`src/rtl/nw_job_sched_if.sv`:
```
// nw_job_sched_if: groups the scheduler's requester, grid and response signals.
// The master modport is the scheduler; the slave modport is everything around it
// (requesters, the scoring grid and the response consumer).
// rsp_err exists only when NW_SCHED_WATCHDOG_EN is defined.
interface nw_job_sched_if #(
    parameter int NREQ   = 4,
    parameter int LENGTH = 10,
    parameter int CWIDTH = 2,
    parameter int SWIDTH = 16
);
    localparam int IDW = (NREQ > 1) ? $clog2(NREQ) : 1;
    localparam int SW  = LENGTH * CWIDTH;

    logic [NREQ-1:0]          req_valid;
    logic [NREQ-1:0]          req_ready;
    logic [NREQ*SW-1:0]       req_s1;
    logic [NREQ*SW-1:0]       req_s2;
    logic                     grid_rst;
    logic [SW-1:0]            grid_s1;
    logic [SW-1:0]            grid_s2;
    logic signed [SWIDTH-1:0] grid_score;
    logic                     grid_valid;
    logic                     rsp_valid;
    logic                     rsp_ready;
    logic [IDW-1:0]           rsp_id;
    logic signed [SWIDTH-1:0] rsp_score;
    logic                     busy;
`ifdef NW_SCHED_WATCHDOG_EN
    logic                     rsp_err;
`endif

    modport master (
        input  req_valid, req_s1, req_s2, grid_score, grid_valid, rsp_ready,
        output req_ready, grid_rst, grid_s1, grid_s2, rsp_valid, rsp_id, rsp_score, busy
`ifdef NW_SCHED_WATCHDOG_EN
        , output rsp_err
`endif
    );

    modport slave (
        output req_valid, req_s1, req_s2, grid_score, grid_valid, rsp_ready,
        input  req_ready, grid_rst, grid_s1, grid_s2, rsp_valid, rsp_id, rsp_score, busy
`ifdef NW_SCHED_WATCHDOG_EN
        , input rsp_err
`endif
    );
endinterface

```
`src/rtl/nw_job_sched.sv`:
```
// nw_job_sched: round-robin scheduler sharing one Needleman-Wunsch scoring grid
// among NREQ requesters. A granted job's string pair is latched onto the grid,
// the grid is held in reset for RST_CYCLES, released, and its score is returned
// tagged with the requester index over a valid/ready response channel.
// Optional feature macro: NW_SCHED_WATCHDOG_EN (adds rsp_err and a RUN timeout
// of MAX_CYCLES cycles that returns a zero score with rsp_err=1).
module nw_job_sched #(
    parameter int NREQ       = 4,
    parameter int LENGTH     = 10,
    parameter int CWIDTH     = 2,
    parameter int SWIDTH     = 16,
    parameter int RST_CYCLES = 2,
    parameter int MAX_CYCLES = 4096
) (
    input  logic               clk,
    input  logic               reset,
    nw_job_sched_if.master     bus
);
    localparam int IDW     = (NREQ > 1) ? $clog2(NREQ) : 1;
    localparam int SW      = LENGTH * CWIDTH;
    localparam int CNT_MAX = (MAX_CYCLES > RST_CYCLES) ? MAX_CYCLES : RST_CYCLES;
    localparam int CW      = $clog2(CNT_MAX + 1);

    localparam logic [CW-1:0]  CNT_ZERO = {CW{1'b0}};
    localparam logic [CW-1:0]  CNT_ONE  = CW'(1);
    localparam logic [CW-1:0]  CNT_SAT  = {CW{1'b1}};
    localparam logic [CW-1:0]  RST_LAST = CW'(RST_CYCLES - 1);
    localparam logic [IDW-1:0] ID_ZERO  = {IDW{1'b0}};
    localparam logic [IDW-1:0] ID_ONE   = IDW'(1);
    localparam logic [IDW-1:0] ID_LAST  = IDW'(NREQ - 1);
    localparam logic [IDW:0]   NREQ_W   = (IDW+1)'(NREQ);
`ifdef NW_SCHED_WATCHDOG_EN
    localparam logic [CW-1:0]  WD_LAST  = CW'(MAX_CYCLES - 1);
`endif

    typedef enum logic [1:0] {
        IDLE = 2'd0,
        LOAD = 2'd1,
        RUN  = 2'd2,
        RESP = 2'd3
    } state_t;

    state_t                   state_r;
    logic [IDW-1:0]           rr_ptr_r;
    logic [IDW-1:0]           job_id_r;
    logic [CW-1:0]            cnt_r;
    logic [SW-1:0]            grid_s1_r;
    logic [SW-1:0]            grid_s2_r;
    logic                     grid_rst_r;
    logic                     rsp_valid_r;
    logic [IDW-1:0]           rsp_id_r;
    logic signed [SWIDTH-1:0] rsp_score_r;
    logic                     busy_r;
`ifdef NW_SCHED_WATCHDOG_EN
    logic                     rsp_err_r;
`endif

    logic [IDW:0]             sum_s;
    logic [IDW:0]             cand_s;
    logic [IDW-1:0]           grant_idx_s;
    logic                     grant_any_s;
    logic [NREQ-1:0]          req_ready_s;
    logic [IDW-1:0]           rr_next_s;

    // Round-robin search: the candidate closest to rr_ptr (with wrap) wins, so
    // the loop runs from the farthest offset down and the last hit sticks.
    always_comb begin
        grant_idx_s = ID_ZERO;
        grant_any_s = 1'b0;
        sum_s       = {(IDW+1){1'b0}};
        cand_s      = {(IDW+1){1'b0}};
        for (int k = NREQ - 1; k >= 0; k--) begin
            sum_s  = {1'b0, rr_ptr_r} + (IDW+1)'(k);
            cand_s = (sum_s >= NREQ_W) ? (sum_s - NREQ_W) : sum_s;
            if (bus.req_valid[cand_s[IDW-1:0]]) begin
                grant_idx_s = cand_s[IDW-1:0];
                grant_any_s = 1'b1;
            end else begin
                grant_idx_s = grant_idx_s;
                grant_any_s = grant_any_s;
            end
        end
    end

    // One-hot grant, offered only while idle; also the pointer that follows it.
    always_comb begin
        req_ready_s = {NREQ{1'b0}};
        rr_next_s   = (grant_idx_s == ID_LAST) ? ID_ZERO : (grant_idx_s + ID_ONE);
        if ((state_r == IDLE) && grant_any_s) begin
            req_ready_s = {{(NREQ-1){1'b0}}, 1'b1} << grant_idx_s;
        end else begin
            req_ready_s = {NREQ{1'b0}};
        end
    end

    // Job FSM: accept, hold grid in reset, run the grid, then hold the response.
    always_ff @(posedge clk) begin
        if (!reset) begin
            state_r     <= IDLE;
            rr_ptr_r    <= ID_ZERO;
            job_id_r    <= ID_ZERO;
            cnt_r       <= CNT_ZERO;
            grid_s1_r   <= {SW{1'b0}};
            grid_s2_r   <= {SW{1'b0}};
            grid_rst_r  <= 1'b1;
            rsp_valid_r <= 1'b0;
            rsp_id_r    <= ID_ZERO;
            rsp_score_r <= {SWIDTH{1'b0}};
            busy_r      <= 1'b0;
`ifdef NW_SCHED_WATCHDOG_EN
            rsp_err_r   <= 1'b0;
`endif
        end else begin
            case (state_r)
                IDLE: begin
                    if (grant_any_s) begin
                        grid_s1_r <= bus.req_s1[grant_idx_s*SW +: SW];
                        grid_s2_r <= bus.req_s2[grant_idx_s*SW +: SW];
                        job_id_r  <= grant_idx_s;
                        rr_ptr_r  <= rr_next_s;
                        cnt_r     <= CNT_ZERO;
                        busy_r    <= 1'b1;
                        state_r   <= LOAD;
                    end else begin
                        state_r   <= IDLE;
                    end
                end
                LOAD: begin
                    if (cnt_r == RST_LAST) begin
                        cnt_r      <= CNT_ZERO;
                        grid_rst_r <= 1'b0;
                        state_r    <= RUN;
                    end else begin
                        cnt_r      <= cnt_r + CNT_ONE;
                    end
                end
                RUN: begin
                    if (bus.grid_valid) begin
                        rsp_score_r <= bus.grid_score;
                        rsp_id_r    <= job_id_r;
                        rsp_valid_r <= 1'b1;
`ifdef NW_SCHED_WATCHDOG_EN
                        rsp_err_r   <= 1'b0;
`endif
                        state_r     <= RESP;
                    end
`ifdef NW_SCHED_WATCHDOG_EN
                    else if (cnt_r == WD_LAST) begin
                        rsp_score_r <= {SWIDTH{1'b0}};
                        rsp_id_r    <= job_id_r;
                        rsp_valid_r <= 1'b1;
                        rsp_err_r   <= 1'b1;
                        state_r     <= RESP;
                    end
`endif
                    else begin
                        cnt_r <= (cnt_r == CNT_SAT) ? cnt_r : (cnt_r + CNT_ONE);
                    end
                end
                RESP: begin
                    // Grid stays out of reset so its result is not disturbed
                    // while the consumer stalls.
                    if (bus.rsp_ready) begin
                        rsp_valid_r <= 1'b0;
                        grid_rst_r  <= 1'b1;
                        busy_r      <= 1'b0;
                        state_r     <= IDLE;
                    end else begin
                        state_r     <= RESP;
                    end
                end
                default: begin
                    rsp_valid_r <= 1'b0;
                    grid_rst_r  <= 1'b1;
                    busy_r      <= 1'b0;
                    state_r     <= IDLE;
                end
            endcase
        end
    end

    assign bus.req_ready = req_ready_s;
    assign bus.grid_rst  = grid_rst_r;
    assign bus.grid_s1   = grid_s1_r;
    assign bus.grid_s2   = grid_s2_r;
    assign bus.rsp_valid = rsp_valid_r;
    assign bus.rsp_id    = rsp_id_r;
    assign bus.rsp_score = rsp_score_r;
    assign bus.busy      = busy_r;
`ifdef NW_SCHED_WATCHDOG_EN
    assign bus.rsp_err   = rsp_err_r;
`endif

endmodule

```
`src/flat_wrapper.sv`:
```
// flat-port wrapper written by rule: the top's interface ports become plain ports
module nw_job_sched_flat 
#(
    parameter int NREQ       = 4,
    parameter int LENGTH     = 10,
    parameter int CWIDTH     = 2,
    parameter int SWIDTH     = 16,
    parameter int RST_CYCLES = 2,
    parameter int MAX_CYCLES = 4096
)
  (clk, reset, bus_req_valid, bus_req_s1, bus_req_s2, bus_grid_score, bus_grid_valid, bus_rsp_ready, bus_req_ready, bus_grid_rst, bus_grid_s1, bus_grid_s2, bus_rsp_valid, bus_rsp_id, bus_rsp_score, bus_busy);
  nw_job_sched_if #(.NREQ(NREQ), .LENGTH(LENGTH), .CWIDTH(CWIDTH), .SWIDTH(SWIDTH)) bus_i ();
  input  logic clk;
  input  logic reset;
  input wire logic [$bits(bus_i.req_valid)-1:0] bus_req_valid;
  input wire logic [$bits(bus_i.req_s1)-1:0] bus_req_s1;
  input wire logic [$bits(bus_i.req_s2)-1:0] bus_req_s2;
  input wire logic [$bits(bus_i.grid_score)-1:0] bus_grid_score;
  input wire logic [$bits(bus_i.grid_valid)-1:0] bus_grid_valid;
  input wire logic [$bits(bus_i.rsp_ready)-1:0] bus_rsp_ready;
  output wire logic [$bits(bus_i.req_ready)-1:0] bus_req_ready;
  output wire logic [$bits(bus_i.grid_rst)-1:0] bus_grid_rst;
  output wire logic [$bits(bus_i.grid_s1)-1:0] bus_grid_s1;
  output wire logic [$bits(bus_i.grid_s2)-1:0] bus_grid_s2;
  output wire logic [$bits(bus_i.rsp_valid)-1:0] bus_rsp_valid;
  output wire logic [$bits(bus_i.rsp_id)-1:0] bus_rsp_id;
  output wire logic [$bits(bus_i.rsp_score)-1:0] bus_rsp_score;
  output wire logic [$bits(bus_i.busy)-1:0] bus_busy;
  assign bus_i.req_valid = bus_req_valid;
  assign bus_i.req_s1 = bus_req_s1;
  assign bus_i.req_s2 = bus_req_s2;
  assign bus_i.grid_score = bus_grid_score;
  assign bus_i.grid_valid = bus_grid_valid;
  assign bus_i.rsp_ready = bus_rsp_ready;
  assign bus_req_ready = bus_i.req_ready;
  assign bus_grid_rst = bus_i.grid_rst;
  assign bus_grid_s1 = bus_i.grid_s1;
  assign bus_grid_s2 = bus_i.grid_s2;
  assign bus_rsp_valid = bus_i.rsp_valid;
  assign bus_rsp_id = bus_i.rsp_id;
  assign bus_rsp_score = bus_i.rsp_score;
  assign bus_busy = bus_i.busy;
  nw_job_sched #(.NREQ(NREQ), .LENGTH(LENGTH), .CWIDTH(CWIDTH), .SWIDTH(SWIDTH), .RST_CYCLES(RST_CYCLES), .MAX_CYCLES(MAX_CYCLES)) u_core (.clk(clk), .reset(reset), .bus(bus_i));
endmodule
```
`config.mk`:
```
export PLATFORM = ihp-sg13g2
export DESIGN_NAME = nw_job_sched_flat
export DESIGN_NICKNAME = d
export VERILOG_FILES = /design/src/rtl/nw_job_sched_if.sv /design/src/rtl/nw_job_sched.sv /design/src/flat_wrapper.sv
export SDC_FILE = /design/constraint.sdc
export NUM_CORES = 1
export LEC_CHECK = 0
export BUFFER_PORTS_ARGS = -buffer_cell sg13g2_buf_2
export CAP_MARGIN = 20
export CORE_MARGIN = 22
export CORE_UTILIZATION = 25
export DETAILED_ROUTE_END_ITERATION = 8
export PLACE_DENSITY = 0.47
export SYNTH_ARGS = -nofsm -noshare
export SYNTH_HDL_FRONTEND = slang
export SYNTH_SLANG_ARGS = --single-unit
```
`constraint.sdc`:
```
create_clock -name clk -period 1.36 [get_ports clk]
set_clock_uncertainty 0.1 [all_clocks]
set_input_delay 0.272 -clock clk [delete_from_list [all_inputs] [get_ports clk]]
set_output_delay 0.272 -clock clk [all_outputs]
set_load 0.05 [all_outputs]
```
==> metrics, run 1 <==
Worst Hold Class=input pin to flop; worst path cell trace=buf_8 -> nand3_1 -> a21oi_2 -> nand2_2 -> nor3_2 -> buf_8; Crit. End Element=primary output; Initial Util=25.6%; dpl hpwl=29.4 mm; Max-slew headroom=91.4%; RSZ-0062 raised after global routing=yes; I/O pin count=249; leakage=1570 nW; commonest non-fill, non-tap cell in the layout=buf_2; post-synthesis cell count=712; antenna violations before repair=0; Finished Layout Cells=1,181; area grow syn2layout=58.8%; ys flop type=dfrbpq_1; PnR worst setup slack=-0.209 ns; Final #Nets=1,367; Worst Hold Launch=bus_grid_score[15]; total design power=9.23 mW; WP data required=0.99 ns; critical path class=flop to primary output; CTS Buf Count=17; Max Buffers Root-to-Sink=2; Final ANT Viol Nets=0; drc violations=0; Total GRT Usage=7.63%; drt pass-1 iters=4; Fin. Hold Viols=0; CP max FO=5; number of H-tree levels=4; Clock Latency Late Sink=0.30 ns; Slew Limit Fails=0; DIE WIDTH=245 um; # Taps=0; sequential share of the synthesized area=38.8%; global-route wire length before repair=51.7 mm; Avg Inst Size Synth=14.2 um^2; crit-path max cell delay=0.22 ns; die area=60,000 um^2; dpl cell area=14,500 um^2; GPL Wtd Cong=0.635; final setup fails=44; starting DRC count in detailed routing=296; largest net degree at the start of global routing=17; f_max=637 MHz; failing checks=max-fanout violations, negative setup slack; yosys warns=1; origin of the critical flop-to-flop path=u_core.rr_ptr_r[0]$_SDFFE_PN0P_; cell family with most CP delay=simple AND/OR/NAND/NOR gates; Clk pin slew, worst setup/hold paths=0.03 ns; Netlist cell types=34; max-fanout violation count=1; via count=6,657; Power Dens Cells=576 nW/um^2; cts hold-fix bufs=0; most frequent CP cell=buf_8; Post-Place Cells=1,142; Clock Sinks=80; antenna cells=0; CTS root buffer=buf_8; row cnt=52; Max Cap Viol=0; number of global-route vias before repair=7,193; synthesized cell area=10,100 um^2; CP arrival=1.20 ns; grt total ovfl=0; Detailed Route WL=35.4 mm; Final Cell Area=16,000 um^2; share of cells above drive strength 1=35.2%; Die Y=245 um; Final Critical Period=1.57 ns; Worst setup SP type=flop; status=finished with violations; hold_ws=0.0468 ns; Slew @ Worst Pin=0.216 ns; core area=39,400 um^2; Critical Path Source=u_core.rr_ptr_r[1]$_SDFFE_PN0P_; commonest non-fill, non-tap cells in the layout=274 x buf_2, 111 x buf_1, 103 x nand3_1; CP bufs+invs=2; WL/cell=30.0 um; Port Buffer Count=248; Peak VDD IR=0.00983 V; Placement Setup Slack=-0.227 ns; Final period util=115%; FF+latch count, synth=80; post-DR vias/cell=5.64; CTS tree=built; CP max-delay cell=dfrbpq_2
[worst paths after layout]
check / cells after the start / end / slack, ns
max: 6 / bus_req_ready[3] / -0.21
min: 3 / u_core.bus.rsp_score[15]$_SDFFE_PN0P_ / 0.05
max reg2reg: 10 / u_core.bus.grid_s1[11]$_SDFFE_PN0P_ / -0.11
min reg2reg: 2 / u_core.bus.rsp_score[9]$_SDFFE_PN0P_ / 0.19
[report_power, final]
group | internal [mW] | switching, mW
combinational | 1.40 | 1.57
clock | 1.76 | 0.827
sequential | 3.57 | 0.109
[timing repair]
action | CTS | global route
pin swaps | 33 | 34
endpoints found under the setup margin | 43 | 73
setup buffers | 33 | 7
gates resized for setup | 44 | 43
[logic make-up after synthesis]
family | Yosys count | share of synthesized area [%]
other cells | 1 | 0.0719
xor+xnor | 1 | 0.144
flops | 80 | 38.8
compound gates | 238 | 24.8
simple gates | 289 | 27.4
buf+inv | 103 | 8.82
[cell usage after synthesis, types with 4 or more instances]
| master | count | area, um^2 |
|---|---|---|
| nand2_1 | 51 | 370 |
| a22oi_1 | 5 | 54.2 |
| o21ai_1 | 98 | 889 |
| dfrbpq_1 | 80 | 3920 |
| nand2b_1 | 9 | 81.6 |
| buf_2 | 36 | 327 |
| nor4_1 | 5 | 54.4 |
| nor2b_1 | 9 | 81.6 |
| buf_1 | 47 | 341 |
| and2_1 | 30 | 272 |
| a21oi_2 | 5 | 72.6 |
| a21o_1 | 20 | 254 |
| a21oi_1 | 67 | 608 |
| nand4_1 | 8 | 87.1 |
| nand3b_1 | 22 | 279 |
| nor3_2 | 4 | 65.3 |
| or4_1 | 4 | 58.1 |
| inv_1 | 12 | 65.3 |
| buf_4 | 4 | 58.1 |
| a221oi_1 | 43 | 624 |
| nand3_1 | 103 | 934 |
| or3_1 | 22 | 279 |
| nor2_1 | 13 | 94.3 |
[layout make-up]
type	count	area, um^2
tie cells	80	581
flip-flops and latches	80	3920
inverters	13	76.2
repair buffers	463	5260
fillers	2572	23400
multi-input cells	528	5450
clock buffers	17	749
[registers in the layout, indices dropped and copies added, names as in the netlist, 2 cells and up]
signal,count
u_core.rr_ptr_r,2
u_core.job_id_r,2
u_core.bus.rsp_id,2
u_core.bus.rsp_score,16
u_core.bus.grid_s1,20
u_core.state_r,2
u_core.cnt_r,13
u_core.bus.grid_s2,20
[through the flow]
stage	TNS, ns	util [%]
detailed placement	-8.44	36.7
CTS	-6.65	39.8
finish	-3.96	40.7
global route	-9.13	40.7
global placement	-8.93	36.7
floorplan	-0.0785	-
[metal layers]
layer	vias to the layer above	wire length, um	track usage [%]	share of wire (%)
Metal1	3516	-	-	-
Metal2	3032	17200	16.9	49
Metal3	107	17800	13.8	50
Metal4	2	391	0	1.1
Metal5	-	3	0	0.0085
[worst min-delay path: stages]
cell and delay (ns):
buf_2 0.06, nand3_1 0.03, a21oi_1 0.05
Power figures use the tool's default switching activity.
==> run 2, diff against run 1 <==
CTS_BUF_LIST = sg13g2_buf_16   (was not set)
GPL_TIMING_DRIVEN = 0   (was not set)
==> metrics, run 2 (same netlist as run 1, synthesis figures left out) <==
Crit. End Element=primary output; crit-path max cell delay=0.21 ns (about the same); Power Dens Cells=574 nW/um^2 (-0.31%); number of H-tree levels=4 (unchanged); cts hold-fix bufs=0 (unchanged); origin of the critical flop-to-flop path=u_core.rr_ptr_r[0]$_SDFFE_PN0P_; Max Cap Viol=0 (unchanged); Crit. path cell count=6 (unchanged); row cnt=52 (unchanged); I/O pin count=249 (unchanged); post-DR vias/cell=5.85 (+3.8%); share of cells above drive strength 1=38.0% (+2.7 points); Final Critical Period=1.59 ns (+0.0203 ns); commonest non-fill, non-tap cells in the layout=286 x buf_2, 103 x nand3_1, 98 x o21ai_1; Worst Hold Class=input pin to flop; drc violations=0 (unchanged); CTS tree=built; CP bufs+invs=1 (-1); Worst setup SP type=flop; leakage=1560 nW (-0.21%); Initial Util=25.6% (unchanged); GPL Wtd Cong=0.637 (+0.35%); Die Y=245 um (unchanged); CP max-delay cell=dfrbpq_2; Slew Limit Fails=0 (unchanged); R2R cell count=9 (-1); total design power=9.44 mW (+2.2%); antenna violations before repair=0 (unchanged); global-route wire length before repair=54.9 mm (+6.3%); Port Buffer Count=242 (-2.4%); grt total ovfl=0 (unchanged); Final period util=117% (+1.5 points); CP arrival=1.22 ns (+0.02 ns); PnR worst setup slack=-0.229 ns (-0.0203 ns); r2r setup slk=-0.17 ns (-0.06 ns); Clock Sinks=80 (unchanged); core area=39,400 um^2 (unchanged); drt pass-1 iters=5 (+1); Fin. Hold Viols=0 (unchanged); worst path cell trace=nand2b_2 -> nand3_1 -> a21oi_2 -> nand2_2 -> nor3_2 -> buf_8; Final #Nets=1,348 (-1.4%); setup_tns=-5.13 ns (-1.17 ns); commonest non-fill, non-tap cell in the layout=buf_2; Peak VDD IR=0.0154 V (+57%); WL/cell=33.0 um (+10%); starting DRC count in detailed routing=355 (+20%); Final ANT Viol Nets=0 (unchanged); CTS Buf Count=17 (unchanged); Total GRT Usage=8.21% (+0.58 points); max-fanout violation count=1 (unchanged); WP data required=0.99 ns (about the same); die area=60,000 um^2 (unchanged); WHS Path Cells=3 (unchanged); critical path class=flop to primary output; final setup fails=45 (+2.3%); f_max=629 MHz (-1.3%); cell family with most CP delay=simple AND/OR/NAND/NOR gates; # Taps=0 (unchanged); reg2reg end=u_core.bus.grid_s2[15]$_SDFFE_PN0P_; failing checks=max-fanout violations, negative setup slack; Clock Latency Late Sink=0.22 ns (-0.08 ns); antenna cells=0 (unchanged); Max-slew headroom=90.0% (-1.4 points); final core occ=41.7% (+1.0 points); largest net degree at the start of global routing=17 (unchanged); via count=6,797 (+2.1%); CTS root buffer=buf_16; status=finished with violations; Detailed Route WL=38.3 mm (+8.3%); RSZ-0062 raised after global routing=yes; dpl hpwl=30.8 mm (+4.8%); Slew @ Worst Pin=0.250 ns (+0.0345 ns); hold path endpoint=u_core.cnt_r[3]$_SDFFE_PN0P_; CP max FO=6 (+1); number of global-route vias before repair=7,272 (+1.1%); area grow syn2layout=62.8%; Worst Hold Launch=reset; Max Buffers Root-to-Sink=2 (unchanged); DIE WIDTH=245 um (unchanged); Clk pin slew, worst setup/hold paths=0.02 ns (about the same)
-- run 2: power breakdown --
| part | internal, mW | total [mW] | switching, mW |
|---|---|---|---|
| clock network | 1.80 | 2.61 | 0.804 |
| logic | 1.49 | 3.15 | 1.66 |
| registers | 3.57 | 3.68 | 0.109 |
| total | 6.86 | 9.44 | 2.57 |
-- run 2: worst min-delay path, delay by kind of cell --
kind	cells	cell delay, ns
AOI/OAI and AO/OA	2	0.07
buffers and inverters	1	0.06
-- run 2: how the worst max path moves through the flow --
stage,from,end
finish,u_core.rr_ptr_r[0]$_SDFFE_PN0P_,bus_req_ready[3]
global route,u_core.rr_ptr_r[0]$_SDFFE_PN0P_,bus_req_ready[2]
CTS,u_core.rr_ptr_r[1]$_SDFFE_PN0P_,bus_req_ready[2]
detailed placement,bus_req_valid[2],u_core.bus.grid_s2[1]$_SDFFE_PN0P_
global placement,bus_req_valid[2],u_core.bus.grid_s2[14]$_SDFFE_PN0P_
floorplan,bus_req_valid[3],bus_req_ready[2]
-- run 2: repair_timing --
action,CTS,global route
endpoints found under the setup margin,70,66
setup buffers,39,21
resized for setup,184,91
pin swaps,62,65
-- run 2: area by class of cell --
type / instances / area (um^2)
fill: 2516 / 23000
multi-input combinational: 528 / 5420
timing repair buffer: 365 / 4430
sequential: 80 / 3930
buffer: 79 / 1240
clock buffer: 17 / 771
tie: 80 / 581
inverter: 13 / 83.5
-- run 2: through the flow --
stage	hold slack, ns	instance area [um^2]	setup slack [ns]	instances
6_report	0.118	16400	-0.229	1162
4_1_cts	0.0924	15800	-0.233	1152
3_3_place_gp	0.187	13100	-0.300	1033
5_1_grt	0.0938	16400	-0.305	1162
2_1_floorplan	0.178	10900	-0.0500	791
3_5_place_dp	0.191	13600	-0.597	1101
-- run 2: per-layer routing --
metal   up-vias  GRT usage, %  routed length [um]
Metal1     3482             -                   -
Metal2     3141          18.6               18300
Metal3      166          14.4               18600
Metal4        8         0.358                1440
Metal5        -             0                  15
==> run 3, diff against run 2 <==
PLACE_DENSITY = 0.46   (was 0.47)
clock period = 1.7 ns   (was 1.36 ns; I/O delays follow)
==> metrics, run 3 (same netlist as run 1, synthesis figures left out) <==
status=finished with violations; failing checks=max-fanout violations; share of cells above drive strength 1=31.2% (-6.8 points); area grow syn2layout=44.0%; dpl hpwl=30.6 mm (-0.39%); post-DR vias/cell=5.78 (-1.3%); origin of the critical flop-to-flop path=u_core.rr_ptr_r[1]$_SDFFE_PN0P_; hold_ws=0.187 ns (+0.0686 ns); Peak VDD IR=0.0144 V (-6.3%); number of H-tree levels=4 (unchanged); final setup fails=0 (-100%); Max Cap Viol=0 (unchanged); Clock Latency Late Sink=0.23 ns (about the same); Power Dens Cells=478 nW/um^2 (-17%); max-fanout violation count=1 (unchanged); WP data required=1.26 ns (+0.27 ns); CP arrival=1.25 ns (+0.03 ns); CP max FO=8 (+2); Port Buffer Count=242 (unchanged); CTS tree=built; dpl cell area=13,400 um^2 (-1.6%); Slew @ Worst Pin=0.294 ns (+0.0440 ns); row cnt=52 (unchanged); DIE WIDTH=245 um (unchanged); via count=6,504 (-4.3%); starting DRC count in detailed routing=379 (+6.8%); Total GRT Usage=7.98% (-0.22 points); Detailed Route WL=36.9 mm (-3.8%); f_max=592 MHz; most frequent CP cell=buf_16; Placement Setup Slack=-0.458 ns (+0.139 ns); Die Y=245 um (unchanged); drc violations=0 (unchanged); Max Buffers Root-to-Sink=2 (unchanged); crit-path max cell delay=0.12 ns (-0.09 ns); Final ANT Viol Nets=0 (unchanged); GPL Wtd Cong=0.609 (-4.4%); Fin. Hold Viols=0 (unchanged); grt total ovfl=0 (unchanged); Max-slew headroom=88.3% (-1.8 points); global-route wire length before repair=53.4 mm (-2.8%); setup_tns=0 ns (+5.13 ns); PnR worst setup slack=0.0115 ns (+0.241 ns); CTS Buf Count=17 (unchanged); R2R cell count=8 (-1); WL/cell=32.7 um (-0.72%); final core occ=36.9% (-4.8 points); Slew Limit Fails=0 (unchanged); Crit. End Element=primary output; Worst Hold Launch=bus_grid_score[10]; Worst Hold Class=input pin to flop; CP max-delay cell=buf_8; number of global-route vias before repair=6,912 (-5.0%); leakage=1620 nW (+3.6%); Final Critical Period=1.69 ns; die area=60,000 um^2 (unchanged); worst path cell trace=buf_4 -> nor2b_1 -> a221oi_1 -> buf_2 -> buf_8 -> buf_16 -> buf_16 -> buf_16 -> nor3_2 -> buf_8; critical path class=input pin to primary output; I/O pin count=249 (unchanged); WHS Path Cells=3 (unchanged); # Taps=0 (unchanged); Initial Util=25.6% (unchanged); largest net degree at the start of global routing=17 (unchanged); drt pass-1 iters=4 (-1); Worst setup SP type=input pin; Final #Nets=1,312 (-2.7%); WL Metal4=473 um (-67%); antenna violations before repair=0 (unchanged); RSZ-0062 raised after global routing=yes; CTS root buffer=buf_16; Critical Path Source=bus_req_valid[2]; commonest non-fill, non-tap cells in the layout=286 x buf_2, 103 x nand3_1, 102 x buf_1; antenna cells=0 (unchanged); Clock Sinks=80 (unchanged); core area=39,400 um^2 (unchanged); Final period util=99.3%; commonest non-fill, non-tap cell in the layout=buf_2; Final Cell Area=14,500 um^2 (-12%); Clk pin slew, worst setup/hold paths=0.02 ns (about the same); Metal3 routed WL=18.3 mm (-1.4%); WL Metal2=18.1 mm (-1.1%)
## run 3: changes by cell type in the layout (fill, tap and decap cells not counted), moves of 4 or more
cell | before | now
buf_8 | 50 | 10
buf_1 | 66 | 102
buf_16 | 43 | 21
buf_4 | 16 | 6
a21oi_1 | 59 | 63
a21oi_2 | 13 | 9
## run 3: metal layers
metal   track usage, %  part of all wire (%)  vias to the layer above
Metal3            14.2                    50                      106
Metal4               0                   1.3                        0
Metal5               0                     0                        -
Metal2            18.1                    49                     2992
Metal1               -                     -                     3406
## run 3: worst max-delay path, delay by kind of cell
kind	cells	cell delay, ns
AOI/OAI and AO/OA	1	0.07
buffers and inverters	7	0.61
and+or+nand+nor	2	0.21
## run 3: what timing repair did
item | in CTS | in global routing
endpoints found under the setup margin | 48 | 34
hold buffers | 0 | 0
pin swaps | 8 | 4
setup buffers | 9 | 4
gates resized for setup | 46 | 19
## run 3: path summary, 6_finish.rpt
kind | slack (ns) | to
max | 0.01 | bus_req_ready[3]
min | 0.19 | u_core.bus.rsp_score[10]$_SDFFE_PN0P_
max reg2reg | 0.07 | u_core.bus.grid_s2[8]$_SDFFE_PN0P_
min reg2reg | 0.19 | u_core.bus.rsp_score[15]$_SDFFE_PN0P_
## run 3: final cells by class
type	instances	area, um^2
plain buffers	85	853
clock buffers	17	771
fillers	2678	24900
inverters	13	74.4
multi-input cells	528	5360
flip-flops and latches	80	3920
tie cells	80	581
repair buffers	323	2990
## run 3: metrics by stage
stage,power (mW),std cells
2_1_floorplan,4.05,791
3_3_place_gp,4.67,1033
3_5_place_dp,4.77,1101
4_1_cts,6.98,1124
5_1_grt,7.26,1126
6_report,6.95,1126
## run 3: where the power goes
group	switching (mW)	internal [mW]
sequential	0.0799	2.86
clock	0.643	1.44
combinational	1.21	0.720
